### config.mk
export PLATFORM = ihp-sg13g2
export DESIGN_NAME = fetch_unit
export DESIGN_NICKNAME = d
export VERILOG_FILES = /design/src/rtl/fetch_unit_pkg.sv /design/src/rtl/fetch_queue.sv /design/src/rtl/fetch_unit.sv
export SDC_FILE = /design/constraint.sdc
export NUM_CORES = 1
export LEC_CHECK = 0
export BUFFER_PORTS_ARGS = -buffer_cell sg13g2_buf_2
export CORE_ASPECT_RATIO = 2
export CORE_MARGIN = 20
export CORE_UTILIZATION = 40
export CTS_CLUSTER_DIAMETER = 100
export CTS_CLUSTER_SIZE = 6
export DETAILED_ROUTE_END_ITERATION = 10
export HOLD_SLACK_MARGIN = 0.03
export PLACE_DENSITY_LB_ADDON = 0.05
export SLEW_MARGIN = 5
export SYNTH_ARGS = -nofsm -noshare
export SYNTH_HDL_FRONTEND = slang
export SYNTH_SLANG_ARGS = --single-unit
### constraint.sdc
create_clock -name clock -period 4.25 [get_ports clock]
set_input_delay 0.425 -clock clock [delete_from_list [all_inputs] [get_ports clock]]
set_output_delay 0.425 -clock clock [all_outputs]
set_load 0.05 [all_outputs]
### src/rtl/fetch_unit_pkg.sv
// Shared constants and types for the instruction-fetch front end.
package fetch_unit_pkg;

   localparam logic [31:0] DEFAULT_RESET_PC = 32'h0000_0000;
   localparam logic [31:0] NOP              = 32'h0000_0000;
   localparam logic [31:0] INSTR_BYTES      = 32'd4;

   // One fetch-queue entry: the instruction word and the address it came from.
   typedef struct packed {
      logic [31:0] instr;
      logic [31:0] pc;
   } fetch_entry_t;

endpackage

### src/rtl/fetch_queue.sv
// In-order fetch queue: DEPTH entries of {instr, pc}, flushable in one cycle.
// Head data is read straight out of the storage registers.
module fetch_queue
   import fetch_unit_pkg::*;
#(
   parameter int DEPTH = 4,
   parameter int CNT_W = $clog2(DEPTH + 1)
) (
   input  logic               clock,
   input  logic               reset,
   input  logic               push,
   input  fetch_entry_t       push_data,
   input  logic               pop,
   input  logic               flush,
   output fetch_entry_t       head_data,
   output logic [CNT_W-1:0]   count,
   output logic               full,
   output logic               empty
);

   localparam int PTR_W = $clog2(DEPTH);

   fetch_entry_t     storage [DEPTH];
   logic [PTR_W-1:0] wr_ptr;
   logic [PTR_W-1:0] rd_ptr;
   logic             do_push;
   logic             do_pop;

   assign full    = (count == CNT_W'(DEPTH));
   assign empty   = (count == '0);
   assign do_pop  = pop && !empty && !flush;
   // A push into a full queue is only taken when the head leaves the same cycle.
   assign do_push = push && !flush && (!full || do_pop);

   // Pointer and occupancy update; flush empties the queue in one edge.
   always_ff @(posedge clock) begin
      if (!reset || flush) begin
         wr_ptr <= '0;
         rd_ptr <= '0;
         count  <= '0;
      end else begin
         if (do_push) wr_ptr <= wr_ptr + 1'b1;
         if (do_pop)  rd_ptr <= rd_ptr + 1'b1;
         count <= count + CNT_W'(do_push) - CNT_W'(do_pop);
      end
   end

   // One write-enabled register per slot; pointers wrap naturally because DEPTH is a power of two.
   for (genvar gi = 0; gi < DEPTH; gi++) begin : g_slot
      always_ff @(posedge clock) begin
         if (do_push && (wr_ptr == PTR_W'(gi))) storage[gi] <= push_data;
      end
   end

   // Present the head entry, or a NOP with pc 0 while empty.
   always_comb begin
      head_data = storage[rd_ptr];
      if (empty) head_data = '{instr: NOP, pc: 32'h0};
   end

endmodule

### src/rtl/fetch_unit.sv
// Decoupled fetch stage: credit-limited requests to instruction memory,
// in-order fetch queue towards decode, and redirect with squash of stale responses.
module fetch_unit
   import fetch_unit_pkg::*;
#(
   parameter int          DEPTH    = 4,
   parameter logic [31:0] RESET_PC = DEFAULT_RESET_PC
) (
   input  logic        clock,
   input  logic        reset,
   output logic        imem_req,
   output logic [31:0] imem_addr,
   input  logic        imem_ready,
   input  logic        imem_rvalid,
   input  logic [31:0] imem_rdata,
   input  logic        redirect_valid,
   input  logic [31:0] redirect_pc,
   output logic        instr_valid,
   input  logic        instr_ready,
   output logic [31:0] instr,
   output logic [31:0] instr_pc,
   output logic [31:0] instr_pc_plus_four
);

   localparam int CNT_W = $clog2(DEPTH + 1);

   logic [31:0]      fetch_pc;
   logic [31:0]      resp_pc;
   logic [31:0]      redirect_target;
   logic [CNT_W-1:0] inflight;
   logic [CNT_W-1:0] drop;
   logic [CNT_W-1:0] count;
   logic             full;
   logic             empty;
   logic             req_fire;
   logic             push;
   logic             pop;
   fetch_entry_t     head;
   fetch_entry_t     push_entry;

   assign redirect_target = redirect_pc & ~32'h3;

   // Credit: every outstanding request owns a queue slot, so a response can always be stored.
   // full is implied by the sum test and is kept as a cheap guard.
   assign imem_req  = !redirect_valid && !full &&
                      (({1'b0, count} + {1'b0, inflight}) < (CNT_W + 1)'(DEPTH));
   assign imem_addr = fetch_pc;
   assign req_fire  = imem_req && imem_ready;

   assign instr_valid = !empty && !redirect_valid;
   assign pop         = instr_valid && instr_ready;
   assign push        = imem_rvalid && (drop == '0) && !redirect_valid;
   assign push_entry  = '{instr: imem_rdata, pc: resp_pc};

   assign instr              = head.instr;
   assign instr_pc           = head.pc;
   assign instr_pc_plus_four = head.pc + INSTR_BYTES;

   // Next fetch address: redirect wins, otherwise advance on each accepted request.
   always_ff @(posedge clock) begin
      if (!reset)              fetch_pc <= RESET_PC;
      else if (redirect_valid) fetch_pc <= redirect_target;
      else if (req_fire)       fetch_pc <= fetch_pc + INSTR_BYTES;
   end

   // Address of the next kept response; responses return in request order.
   always_ff @(posedge clock) begin
      if (!reset)              resp_pc <= RESET_PC;
      else if (redirect_valid) resp_pc <= redirect_target;
      else if (push)           resp_pc <= resp_pc + INSTR_BYTES;
   end

   // Outstanding-request and stale-response counters. inflight already includes
   // responses owed for earlier redirects, so on a redirect every request still
   // outstanding after this edge becomes stale.
   always_ff @(posedge clock) begin
      if (!reset) begin
         inflight <= '0;
         drop     <= '0;
      end else begin
         inflight <= inflight + CNT_W'(req_fire) - CNT_W'(imem_rvalid);
         if (redirect_valid)                    drop <= inflight - CNT_W'(imem_rvalid);
         else if (imem_rvalid && (drop != '0))  drop <= drop - 1'b1;
      end
   end

   fetch_queue #(
      .DEPTH (DEPTH),
      .CNT_W (CNT_W)
   ) u_queue (
      .clock     (clock),
      .reset     (reset),
      .push      (push),
      .push_data (push_entry),
      .pop       (pop),
      .flush     (redirect_valid),
      .head_data (head),
      .count     (count),
      .full      (full),
      .empty     (empty)
   );

endmodule

# == Word level (Yosys, flattened, before mapping) ==
# Memories as Yosys holds them, arrays and structs flattened. A register that Yosys moved wholly into a read port is not among the register bits.
# Cells that the tools add are included.
# Widths: inputs -> output; s select.
# classes
n_mul,0
muxes,26
n_div,0
n_eq_ne,4
shift,0
bitwise_logic,1
reduce_logical,33
n_lt_le_gt_ge,1
add_sub_neg,12
# ops
operator,count
$mux 64,4
$reduce_or 64->1,3
$mux 32,4
$add 32x3->32 const B,3
$logic_and 1x1->1,16
$mux 1,11
$mux 2,5
$sub 3x1->3,3
$add 3x1->3,2
$logic_not 3->1,2
$mux 3,2
$reduce_bool 2->1,3
$add 2x1->2 const B,2
$add 3x3->4,1
$eq 2x2->1 const B,2
$logic_not 1->1,4
$lt 4x3->1 const B,1
$eq 3x3->1 const B,1
$reduce_bool 3->1,1
$sub 3x1->3 const B,1
$eq 2x1->1 const B,1
$logic_not 2->1,1
$logic_or 1x1->1,2
$reduce_or 2->1,1
$not 1->1,1
# word_totals
n_memories,1
ram_bits,256
mem_bits_ro,0
latchBits,0
input_bits,70
output_inout_bits,130
ff_bits,77
# mem_list
memory,depth,width,rd,rd_ports_with_merged_regs,wr,line_no,text
u_queue.storage,4,64,1,1,1,fetch_queue.sv:23,fetch_entry_t storage [DEPTH];

# == Logic depth before layout (Yosys ltp) ==
# Gate-level depths: netlist (run 1).
# logic_depth
ltp_word,15
mapped_depth,11

# == Cells and area by module ==
# Synthesis (run 1) repeated with hierarchy kept, for this count alone.
# unflattened
hier_cells,1349
hier_area_um2,31210.8
# modules_own_cells
module,seq_area_each_um2,area_per_inst_um2,cells_per_inst,n_inst
fetch_queue,12982.0,22569.3,755,1
fetch_unit,3233.3,8641.5,594,1

# == Least setup slack after synthesis (run 1) ==
# OpenSTA, ideal clock, no wires.
# synth_timing
path_kind,reg-to-output
from,reg (tool-made name)
to,out instr_pc_plus_four[31]
t_arrival_ns,1.808
path_buffers,3
slack_ns,2.017
stages_incl_launch_ff,10
cell_sequence,dfrbpq_1 -> buf_16 -> buf_16 -> buf_8 -> mux4_1 -> and2_1 -> nand4_1 -> or4_1 -> nor3_2 -> xor2_1
# synth_lines
item,line_no,text
"end, declared",fetch_unit.sv:22,output logic [31:0] instr_pc_plus_four

==> impl_metrics.toml, run 1 <==
[placement]
place_area_um2 = 33300
gp_congestion = 0.5436
hpwlAfterDp_um = 46770
dpl.cell_count = 1831
port_buffers = 191

[sta]
worst_pin_slew_ns = 0.9178
relSlewSlack_pct = 63.40
drv_slew = 0
fin_setup_tns_ns = 0
period_share_pct = 81.19
timing.hold.ws_ns = 0.2825
rsz0062_at_grt = "no"
finalSetupViolCount = 0
hold_violations = 0
skew_ns = 0.007635
period_needed_ns = 3.450
drv_fanout = 0
fmax_ghz = 0.2898

[worst_setup_path]
worst-path-max-fanout = 8
crit_type = "reg2out"
required_ns = 3.83
arrival_ns = 3.03
cp-start-kind = "flip-flop"
endpoint_kind = "primary output"

[route]
antenna_left = 0
viasPerCell = 5.832
num_vias = 11063
drc = 0
drtIter0Drc = 451
wl_per_cell_um = 31.64
firstDrtPassIters = 4
wl_um = 60020

[floorplanning]
die_x_um = 232.1
taps = 0
dieArea_um2 = 98500
start_util_pct = 40.80
coreArea_um2 = 72390
ios = 200
die_y_um = 424.3
rows = 100

[power]
p_int_uw = 7137
clockPowerShare_pct = 37.3
switching_share_pct = 17.36
seqPwrFrac_pct = 54.2
pwr-share-comb_pct = 8.5
p_per_area_nw_per_um2 = 238.3
p_switching_uw = 1500
p_leak_uw = 2.477
ir_drop_mv = 4.082

[clock_network]
cts_hold_buf = 0
cts_tree = "done"
clk_pin_slew_ns = 0.02
postCtsSetupRepairBufs = 0
cts.path.max_buffers = 3
post_cts_resized = 0
ctsRootBufferMaster = "buf_16"
cts_sinks = 323
clk_latency_ns = 0.29
numCtsBuffers = 63
htreeDepth = 3

[cells_and_area]
layout_common_cells = "dfrbpq_1 (323), tiehi (323), mux2_1 (251)"
final_area_um2 = 36260
n_fill_cell = 4027
drive_above_1_share_pct = 13.92
fin_util_pct = 50.08
final_cell_count_no_fill = 1897
diodes = 0
synthToLayoutAreaGrowth_pct = 22.75
nNetsFinal = 1966

[global_route]
grt_pass1_wl_um = 89830
grt_pass1_vias = 11884
grt-ovfl-total = 0
antenna_found_initial = 0
grt_max_degree = 9
grt_use_total_pct = 8.042

[synth]
synthesis.area_per_instance_um2 = 22.17
synth_comb_area_leader = "multiplexers"
yosysWarnings = 1
synth_cell_type_count = 37
synth_area_um2 = 29540
synth-seq-area-share_pct = 53.57
synthXorXnorAreaFrac_pct = 3.293
synth_mux_area_share_pct = 23.93
ys.flop_type = "dfrbpq_1"
synth-simple-area-share_pct = 10.38
synthCells = 1332
synth_compound_area_share_pct = 4.410
ys_ff_latch = 323

[status]
outcome = "completed"

[run]
cap_violations = 0

[worst_hold_path]
min-delay-path-class = "reg2reg"
-- cell usage after synthesis (4+ instances only) --
master    number  area, um^2
buf_4          6       87.09
dfrbpq_1     323       15820
buf_1         90       653.2
a21oi_1       75       680.4
a21o_1         7       88.91
o21ai_1       50       453.6
inv_1         27       147.0
nand2b_1       5       45.36
nand2_1       60       435.5
nor2_1        42       304.8
and2_1        76       689.5
nand3_1       35       317.5
and4_1        12       174.2
nand3b_1       5       63.50
buf_2         29       263.1
or3_1          4       50.80
mux2_1       251        4554
xnor2_1       33       479.0
nor3_1        20       181.4
xor2_1        34       493.5
nor4_1         9       97.98
and3_1         9       114.3
nor2b_1        7       63.50
or2_1          7       63.50
mux4_1        66        2515
nand4_1       28       304.8
a221oi_1       4       58.06
-- critical path, stage by stage (launching register included) --
cell      delay, ns
dfrbpq_1       0.31
buf_1          0.33
buf_1          0.40
buf_1          0.35
buf_1          0.42
buf_1          0.38
mux4_1         0.32
and2_1         0.08
buf_2          0.14
-- logic make-up after synthesis --
kind of cell,after synthesis
XOR/XNOR,67
AO/OA/AOI/OAI,138
multiplexers,317
AND/OR/NAND/NOR,329
flip-flops,323
other,2
buffers and inverters,156
-- path summary, 6_finish.rpt --
path | end | startpoint | depth (start not counted) | slack [ns]
max | instr[31] | flip-flop | 8 | 0.80
min | u_queue.storage[2][27]$_DFFE_PP_ | u_queue.storage[2][27]$_DFFE_PP_ | 2 | 0.28
max reg2reg | u_queue.storage[2][32]$_DFFE_PP_ | drop[0]$_SDFFE_PN0P_ | 8 | 2.05
min reg2reg | u_queue.storage[2][27]$_DFFE_PP_ | u_queue.storage[2][27]$_DFFE_PP_ | 2 | 0.28
-- registers in the layout, indices dropped and copies added, names as in the netlist, named ones only --
name,cells
u_queue.rd_ptr,2
u_queue.wr_ptr,2
imem_addr,30
resp_pc,30
drop,3
inflight,3
u_queue.count,3
u_queue.storage,248
-- cell type report --
type,instances,area [um^2],area share [%]
Timing Repair Buffer,301,2533,6.986
Tie cell,329,2388,6.586
Clock buffer,65,2948,8.132
Sequential cell,323,15820,43.64
Inverter,27,147.0,0.4054
Clock inverter,1,5.443,0.01501
Multi-Input combinational cell,851,12410,34.23
-- layer usage --
metal | wire, um | part of all wire, % | global-route usage [%] | vias to the layer above
Metal1 | - | - | - | 5885
Metal2 | 32120 | 54 | 20.06 | 5084
Metal3 | 27200 | 45 | 12.85 | 94
Metal4 | 703 | 1.2 | 0.03544 | 0
Metal5 | 0 | 0 | 0 | -
-- through the flow --
stage          total power (uW)  worst slack [ns]
6_report                   8639            0.7996
4_1_cts                    8686            0.7339
3_3_place_gp               5440             1.105
3_5_place_dp               5451             1.069
5_1_grt                    8888            0.6210
2_1_floorplan              5228             2.017
-- power by group through the flow --
| stage | logic [uW] | registers (uW) | clock network (uW) |
|---|---|---|---|
| after floorplan | 554 | 4670 | 0 |
| after global placement | 732 | 4710 | 0 |
| after detailed placement | 737 | 4710 | 0 |
| after CTS | 743 | 4680 | 3260 |
| after global routing | 808 | 4710 | 3370 |
| final | 738 | 4680 | 3220 |
(Power assumes the default switching activity.)
==> run 2: changes to the inputs <==
==> constraint.sdc (replaced) <==
create_clock -name clock -period 3 [get_ports clock]
set_input_delay 0.3 -clock clock [delete_from_list [all_inputs] [get_ports clock]]
set_output_delay 0.3 -clock clock [all_outputs]
set_load 0.05 [all_outputs]
==> run 2 against run 1 <==
Net effect: register-to-register slack lost 1.1 ns; cell count grew 0.90%; sequential power grew 42%; die area is the same; setup slack lost 0.61 ns; utilization grew 0.28 points; non-clock buffer count grew 17; combinational power grew 42%; critical path depth grew 2; cell area grew 0.57%.
==> impl_metrics.toml, run 2 (synthesis results as in run 1) <==
[worst_setup_path]
crit_buf_inv = 6
endpoint_kind = "primary output"
arrival_ns = 2.51
crit_type = "reg2out"
worst-path-max-fanout = 7
crit_slowest_cell = "dfrbpq_1"
required_ns = 2.70
critPathMaxStageDelay_ns = 0.35
crit_chain = "buf_8 > buf_4 > buf_2 > buf_1 > mux4_1 > inv_1 > nor4_2 > nand4_1 > a21oi_1 > buf_2"
cp-start-kind = "flip-flop"
cp_top_family = "buffers and inverters"
cp_common_cell = "buf_2"

[sta]
period_share_pct = 93.76
relSlewSlack_pct = 70.98
fin_setup_tns_ns = 0
finalSetupViolCount = 0
hold_violations = 0
skew_ns = 0.005510
rsz0062_at_grt = "no"
drv_fanout = 0
drv_slew = 0
period_needed_ns = 2.813
worst_pin_slew_ns = 0.7277
fmax_ghz = 0.3555

[route]
highest_layer = "Metal5"
firstDrtPassIters = 5
drtIter0Drc = 483
route.metal3.wl_um = 27210
num_vias = 11178
wl_metal2_um = 32610
wl_um = 60770
viasPerCell = 5.840
antenna_left = 0
wl_per_cell_um = 31.75
route.metal4.wl_um = 948
drc = 0

[cells_and_area]
diodes = 0
drive_above_1_share_pct = 14.63
multi_input_area_um2 = 12420
nNetsFinal = 1983
synthToLayoutAreaGrowth_pct = 23.44
n_fill_cell = 4102
regArea_um2 = 15820
largest_reg_flops = 248
layout_common_cells = "dfrbpq_1 (323), tiehi (323), mux2_1 (251)"
top_register = "u_queue.storage"

[power]
totalPowerFinal_uw = 12280
p_leak_uw = 2.454
ir_drop_mv = 4.965
p_per_area_nw_per_um2 = 336.7

[clock_network]
numCtsBuffers = 63
cts_hold_buf = 0
htreeDepth = 3
clk_pin_slew_ns = 0.02
cts_sinks = 323
clk_latency_ns = 0.28
cts_tree = "done"
cts.path.max_buffers = 3
ctsRootBufferMaster = "buf_16"

[run]
cap_violations = 0

[status]
outcome = "completed"

[global_route]
antenna_found_initial = 0
grt_use_total_pct = 8.147
grt-ovfl-total = 0
grt_pass1_vias = 12077
grt_max_degree = 9
grt_pass1_wl_um = 91450

[placement]
gp_congestion = 0.5417
hpwlAfterDp_um = 47600
port_buffers = 191

[floorplanning]
rows = 100
dieArea_um2 = 98500
die_y_um = 424.3
coreArea_um2 = 72390
taps = 0
die_x_um = 232.1
ios = 200
start_util_pct = 40.80

[worst_hold_path]
min-delay-path-class = "in2reg"
-- run 2: changes by cell type in the layout (fill, tap and decap cells not counted), sizes merged --
cell,change
buf,+17
-- run 2: worst reg2reg max path, stage delays in order (launching register included) --
cell and delay [ns]:
dfrbpq_1 0.18, nand2b_1 0.16, nor3_2 0.23, and2_1 0.21, nand3_1 0.53, buf_4 0.28
buf_2 0.17, mux2_1 0.15
-- run 2: cell type report --
cell class                 instances  area share (%)
clock buffer                      65           8.087
clock inverter                     1         0.01493
inverter                          27          0.4031
multi-input combinational        851           34.06
sequential                       323           43.40
tie                              329           6.549
timing repair buffer             318           7.489
-- run 2: final timing paths --
check                              startpoint                               end  slack, ns  cells past startpoint
max                                 flip-flop            instr_pc_plus_four[20]       0.19                     10
min                           redirect_pc[12]        imem_addr[12]$_SDFFE_PN0P_       0.21                      3
max reg2reg              drop[0]$_SDFFE_PN0P_  u_queue.storage[3][62]$_DFFE_PP_       0.98                      7
min reg2reg  u_queue.storage[3][15]$_DFFE_PP_  u_queue.storage[3][15]$_DFFE_PP_       0.28                      2
-- run 2: metrics by stage --
step	std cells	util (%)	setup slack [ns]	hold WS, ns	instance area (um^2)
6_report	1914	50.36	0.1873	0.2131	36460
5_1_grt	1914	50.36	0.0007816	0.1762	36460
4_1_cts	1912	50.32	0.08247	0.1681	36430
3_5_place_dp	1846	46.24	0.4294	0.2786	33480
3_3_place_gp	1846	46.24	0.4425	0.2764	33480
2_1_floorplan	1659	-	0.8917	0.2623	31910
-- run 2: where the power goes --
group,switching [uW],internal [uW]
Clock,1450,3140
Combinational,513,537
Sequential,199,6430
Total,2160,10100
-- run 2: what timing repair did --
item	4_1_cts	5_1_grt
setup buffers	0	2
endpoints found under the setup margin	0	4
gates resized for setup	0	1
-- run 2: metal layers --
| metal | up-vias | global-route usage, % |
|---|---|---|
| Metal4 | 2 | 0.04430 |
| Metal3 | 125 | 12.88 |
| Metal1 | 5932 | - |
| Metal2 | 5119 | 20.49 |
| Metal5 | - | 0 |
==> run 3: changes to the inputs <==
==> constraint.sdc (replaced) <==
create_clock -name clock -period 3 [get_ports clock]
set_input_delay 0.6 -clock clock [delete_from_list [all_inputs] [get_ports clock]]
set_output_delay 0.6 -clock clock [all_outputs]
set_load 0.05 [all_outputs]
==> run 3 against run 2 <==
Net effect: clock power hardly changed; cell area is 0.34% higher; largest cell class unchanged; sequential cell count unchanged; die area did not move; sequential power about the same; highest routed layer is now Metal4; worst hold slack improved by 0.074 ns.
==> impl_metrics.toml, run 3 (synthesis results as in run 1) <==
[sta]
worst_pin_slew_ns = 0.5493
hold_violations = 0
period_share_pct = 94.61
relSlewSlack_pct = 78.09
fin_setup_tns_ns = 0
skew_ns = 0.006616
rsz0062_at_grt = "no"
fmax_ghz = 0.3523
finalSetupViolCount = 0
drv_slew = 0
period_needed_ns = 2.838
drv_fanout = 0

[worst_setup_path]
endpoint_kind = "primary output"
required_ns = 2.40
worst-path-max-fanout = 7
arrival_ns = 2.24
cp-start-kind = "flip-flop"
crit_type = "reg2out"

[route]
drtIter0Drc = 416
num_vias = 11142
wl_um = 61520
antenna_left = 0
firstDrtPassIters = 4
drc = 0
wl_per_cell_um = 32.01
viasPerCell = 5.797

[clock_network]
cts.path.max_buffers = 3
cts_tree = "done"
numCtsBuffers = 63
clk_pin_slew_ns = 0.02
cts_sinks = 323
cts_hold_buf = 0
htreeDepth = 3
ctsRootBufferMaster = "buf_16"
clk_latency_ns = 0.28

[floorplanning]
taps = 0
dieArea_um2 = 98500
start_util_pct = 40.80
coreArea_um2 = 72390
ios = 200
die_y_um = 424.3
rows = 100
die_x_um = 232.1

[cells_and_area]
nNetsFinal = 1991
largest_reg_flops = 248
final_area_um2 = 36590
mostFrequentLayoutCell = "tiehi"
layout_common_cells = "tiehi (323), dfrbpq_1 (321), mux2_1 (251)"
top_register = "u_queue.storage"
diodes = 0
drive_above_1_share_pct = 15.40
synthToLayoutAreaGrowth_pct = 23.87

[power]
ir_drop_mv = 4.686
p_leak_uw = 2.460
totalPowerFinal_uw = 12280
p_per_area_nw_per_um2 = 335.7

[global_route]
grt-ovfl-total = 0
grt_pass1_vias = 11994
grt_use_total_pct = 8.179
grt_pass1_wl_um = 91470
grt_max_degree = 9
antenna_found_initial = 0

[worst_hold_path]
min-delay-path-class = "reg2reg"

[placement]
gp_congestion = 0.5407
hpwlAfterDp_um = 47930
place_area_um2 = 33530
port_buffers = 191

[status]
outcome = "completed"

[run]
cap_violations = 0
[run 3: cell count changes in the layout (fill, tap and decap cells not counted)]
cell and delta:
buf_2 +10, nor3_1 +1, dfrbpq_1 -2, or4_1 -2
dfrbpq_2 +2, nor3_2 -1, buf_8 +3, or4_2 +2
buf_1 -5
[run 3: path summary, 6_finish.rpt]
| path | from | slack, ns | end | depth (start not counted) |
|---|---|---|---|---|
| max reg2reg | drop[0]$_SDFFE_PN0P_ | 1.04 | u_queue.storage[2][34]$_DFFE_PP_ | 7 |
| min reg2reg | u_queue.storage[3][15]$_DFFE_PP_ | 0.29 | u_queue.storage[3][15]$_DFFE_PP_ | 2 |
| min | u_queue.storage[3][15]$_DFFE_PP_ | 0.29 | u_queue.storage[3][15]$_DFFE_PP_ | 2 |
| max | flip-flop | 0.16 | instr_pc_plus_four[21] | 9 |
[run 3: layout make-up]
cell class	instances	area, um^2
inverter	27	147.0
multi-input combinational	851	12410
tie	329	2388
timing repair buffer	326	2856
fill	4040	35810
clock inverter	1	5.443
sequential	323	15830
clock buffer	65	2948
[run 3: repair_timing]
action / 4_1_cts / 5_1_grt
cloned: 0 / 0
setup buffers: 6 / 2
resized for setup: 4 / 4
setup endpoints to repair: 16 / 6
pin swaps: 4 / 2
[run 3: through the flow]
step	hold WS, ns	util, %	setup WS (ns)	instances
after floorplan	0.2623	-	0.5917	1659
after global placement	0.2727	46.31	0.1504	1848
after detailed placement	0.2827	46.31	0.1212	1848
after CTS	0.2890	50.48	0.03383	1920
after global routing	0.3070	50.54	0.001614	1922
final	0.2874	50.54	0.1616	1922
[run 3: critical path, cell delays in order, from the launching register on]
cell and delay [ns]:
dfrbpq_2 0.25, buf_1 0.22, mux4_1 0.20, nand4_1 0.13
buf_2 0.12, or4_2 0.37, or2_1 0.22, or3_1 0.17
a21oi_1 0.10, buf_2 0.17
[run 3: where the power goes]
| group | total [uW] | switching, uW | internal, uW |
|---|---|---|---|
| registers | 6630 | 198 | 6430 |
| clock network | 4590 | 1450 | 3140 |
| logic | 1060 | 515 | 542 |
| total | 12300 | 2160 | 10100 |
[run 3: metal layers]
layer	vias up	wire length, um	GRT usage [%]
Metal5	-	0	0
Metal4	0	560	0.004430
Metal3	97	27310	12.88
Metal2	5099	33650	20.68
Metal1	5946	-	-
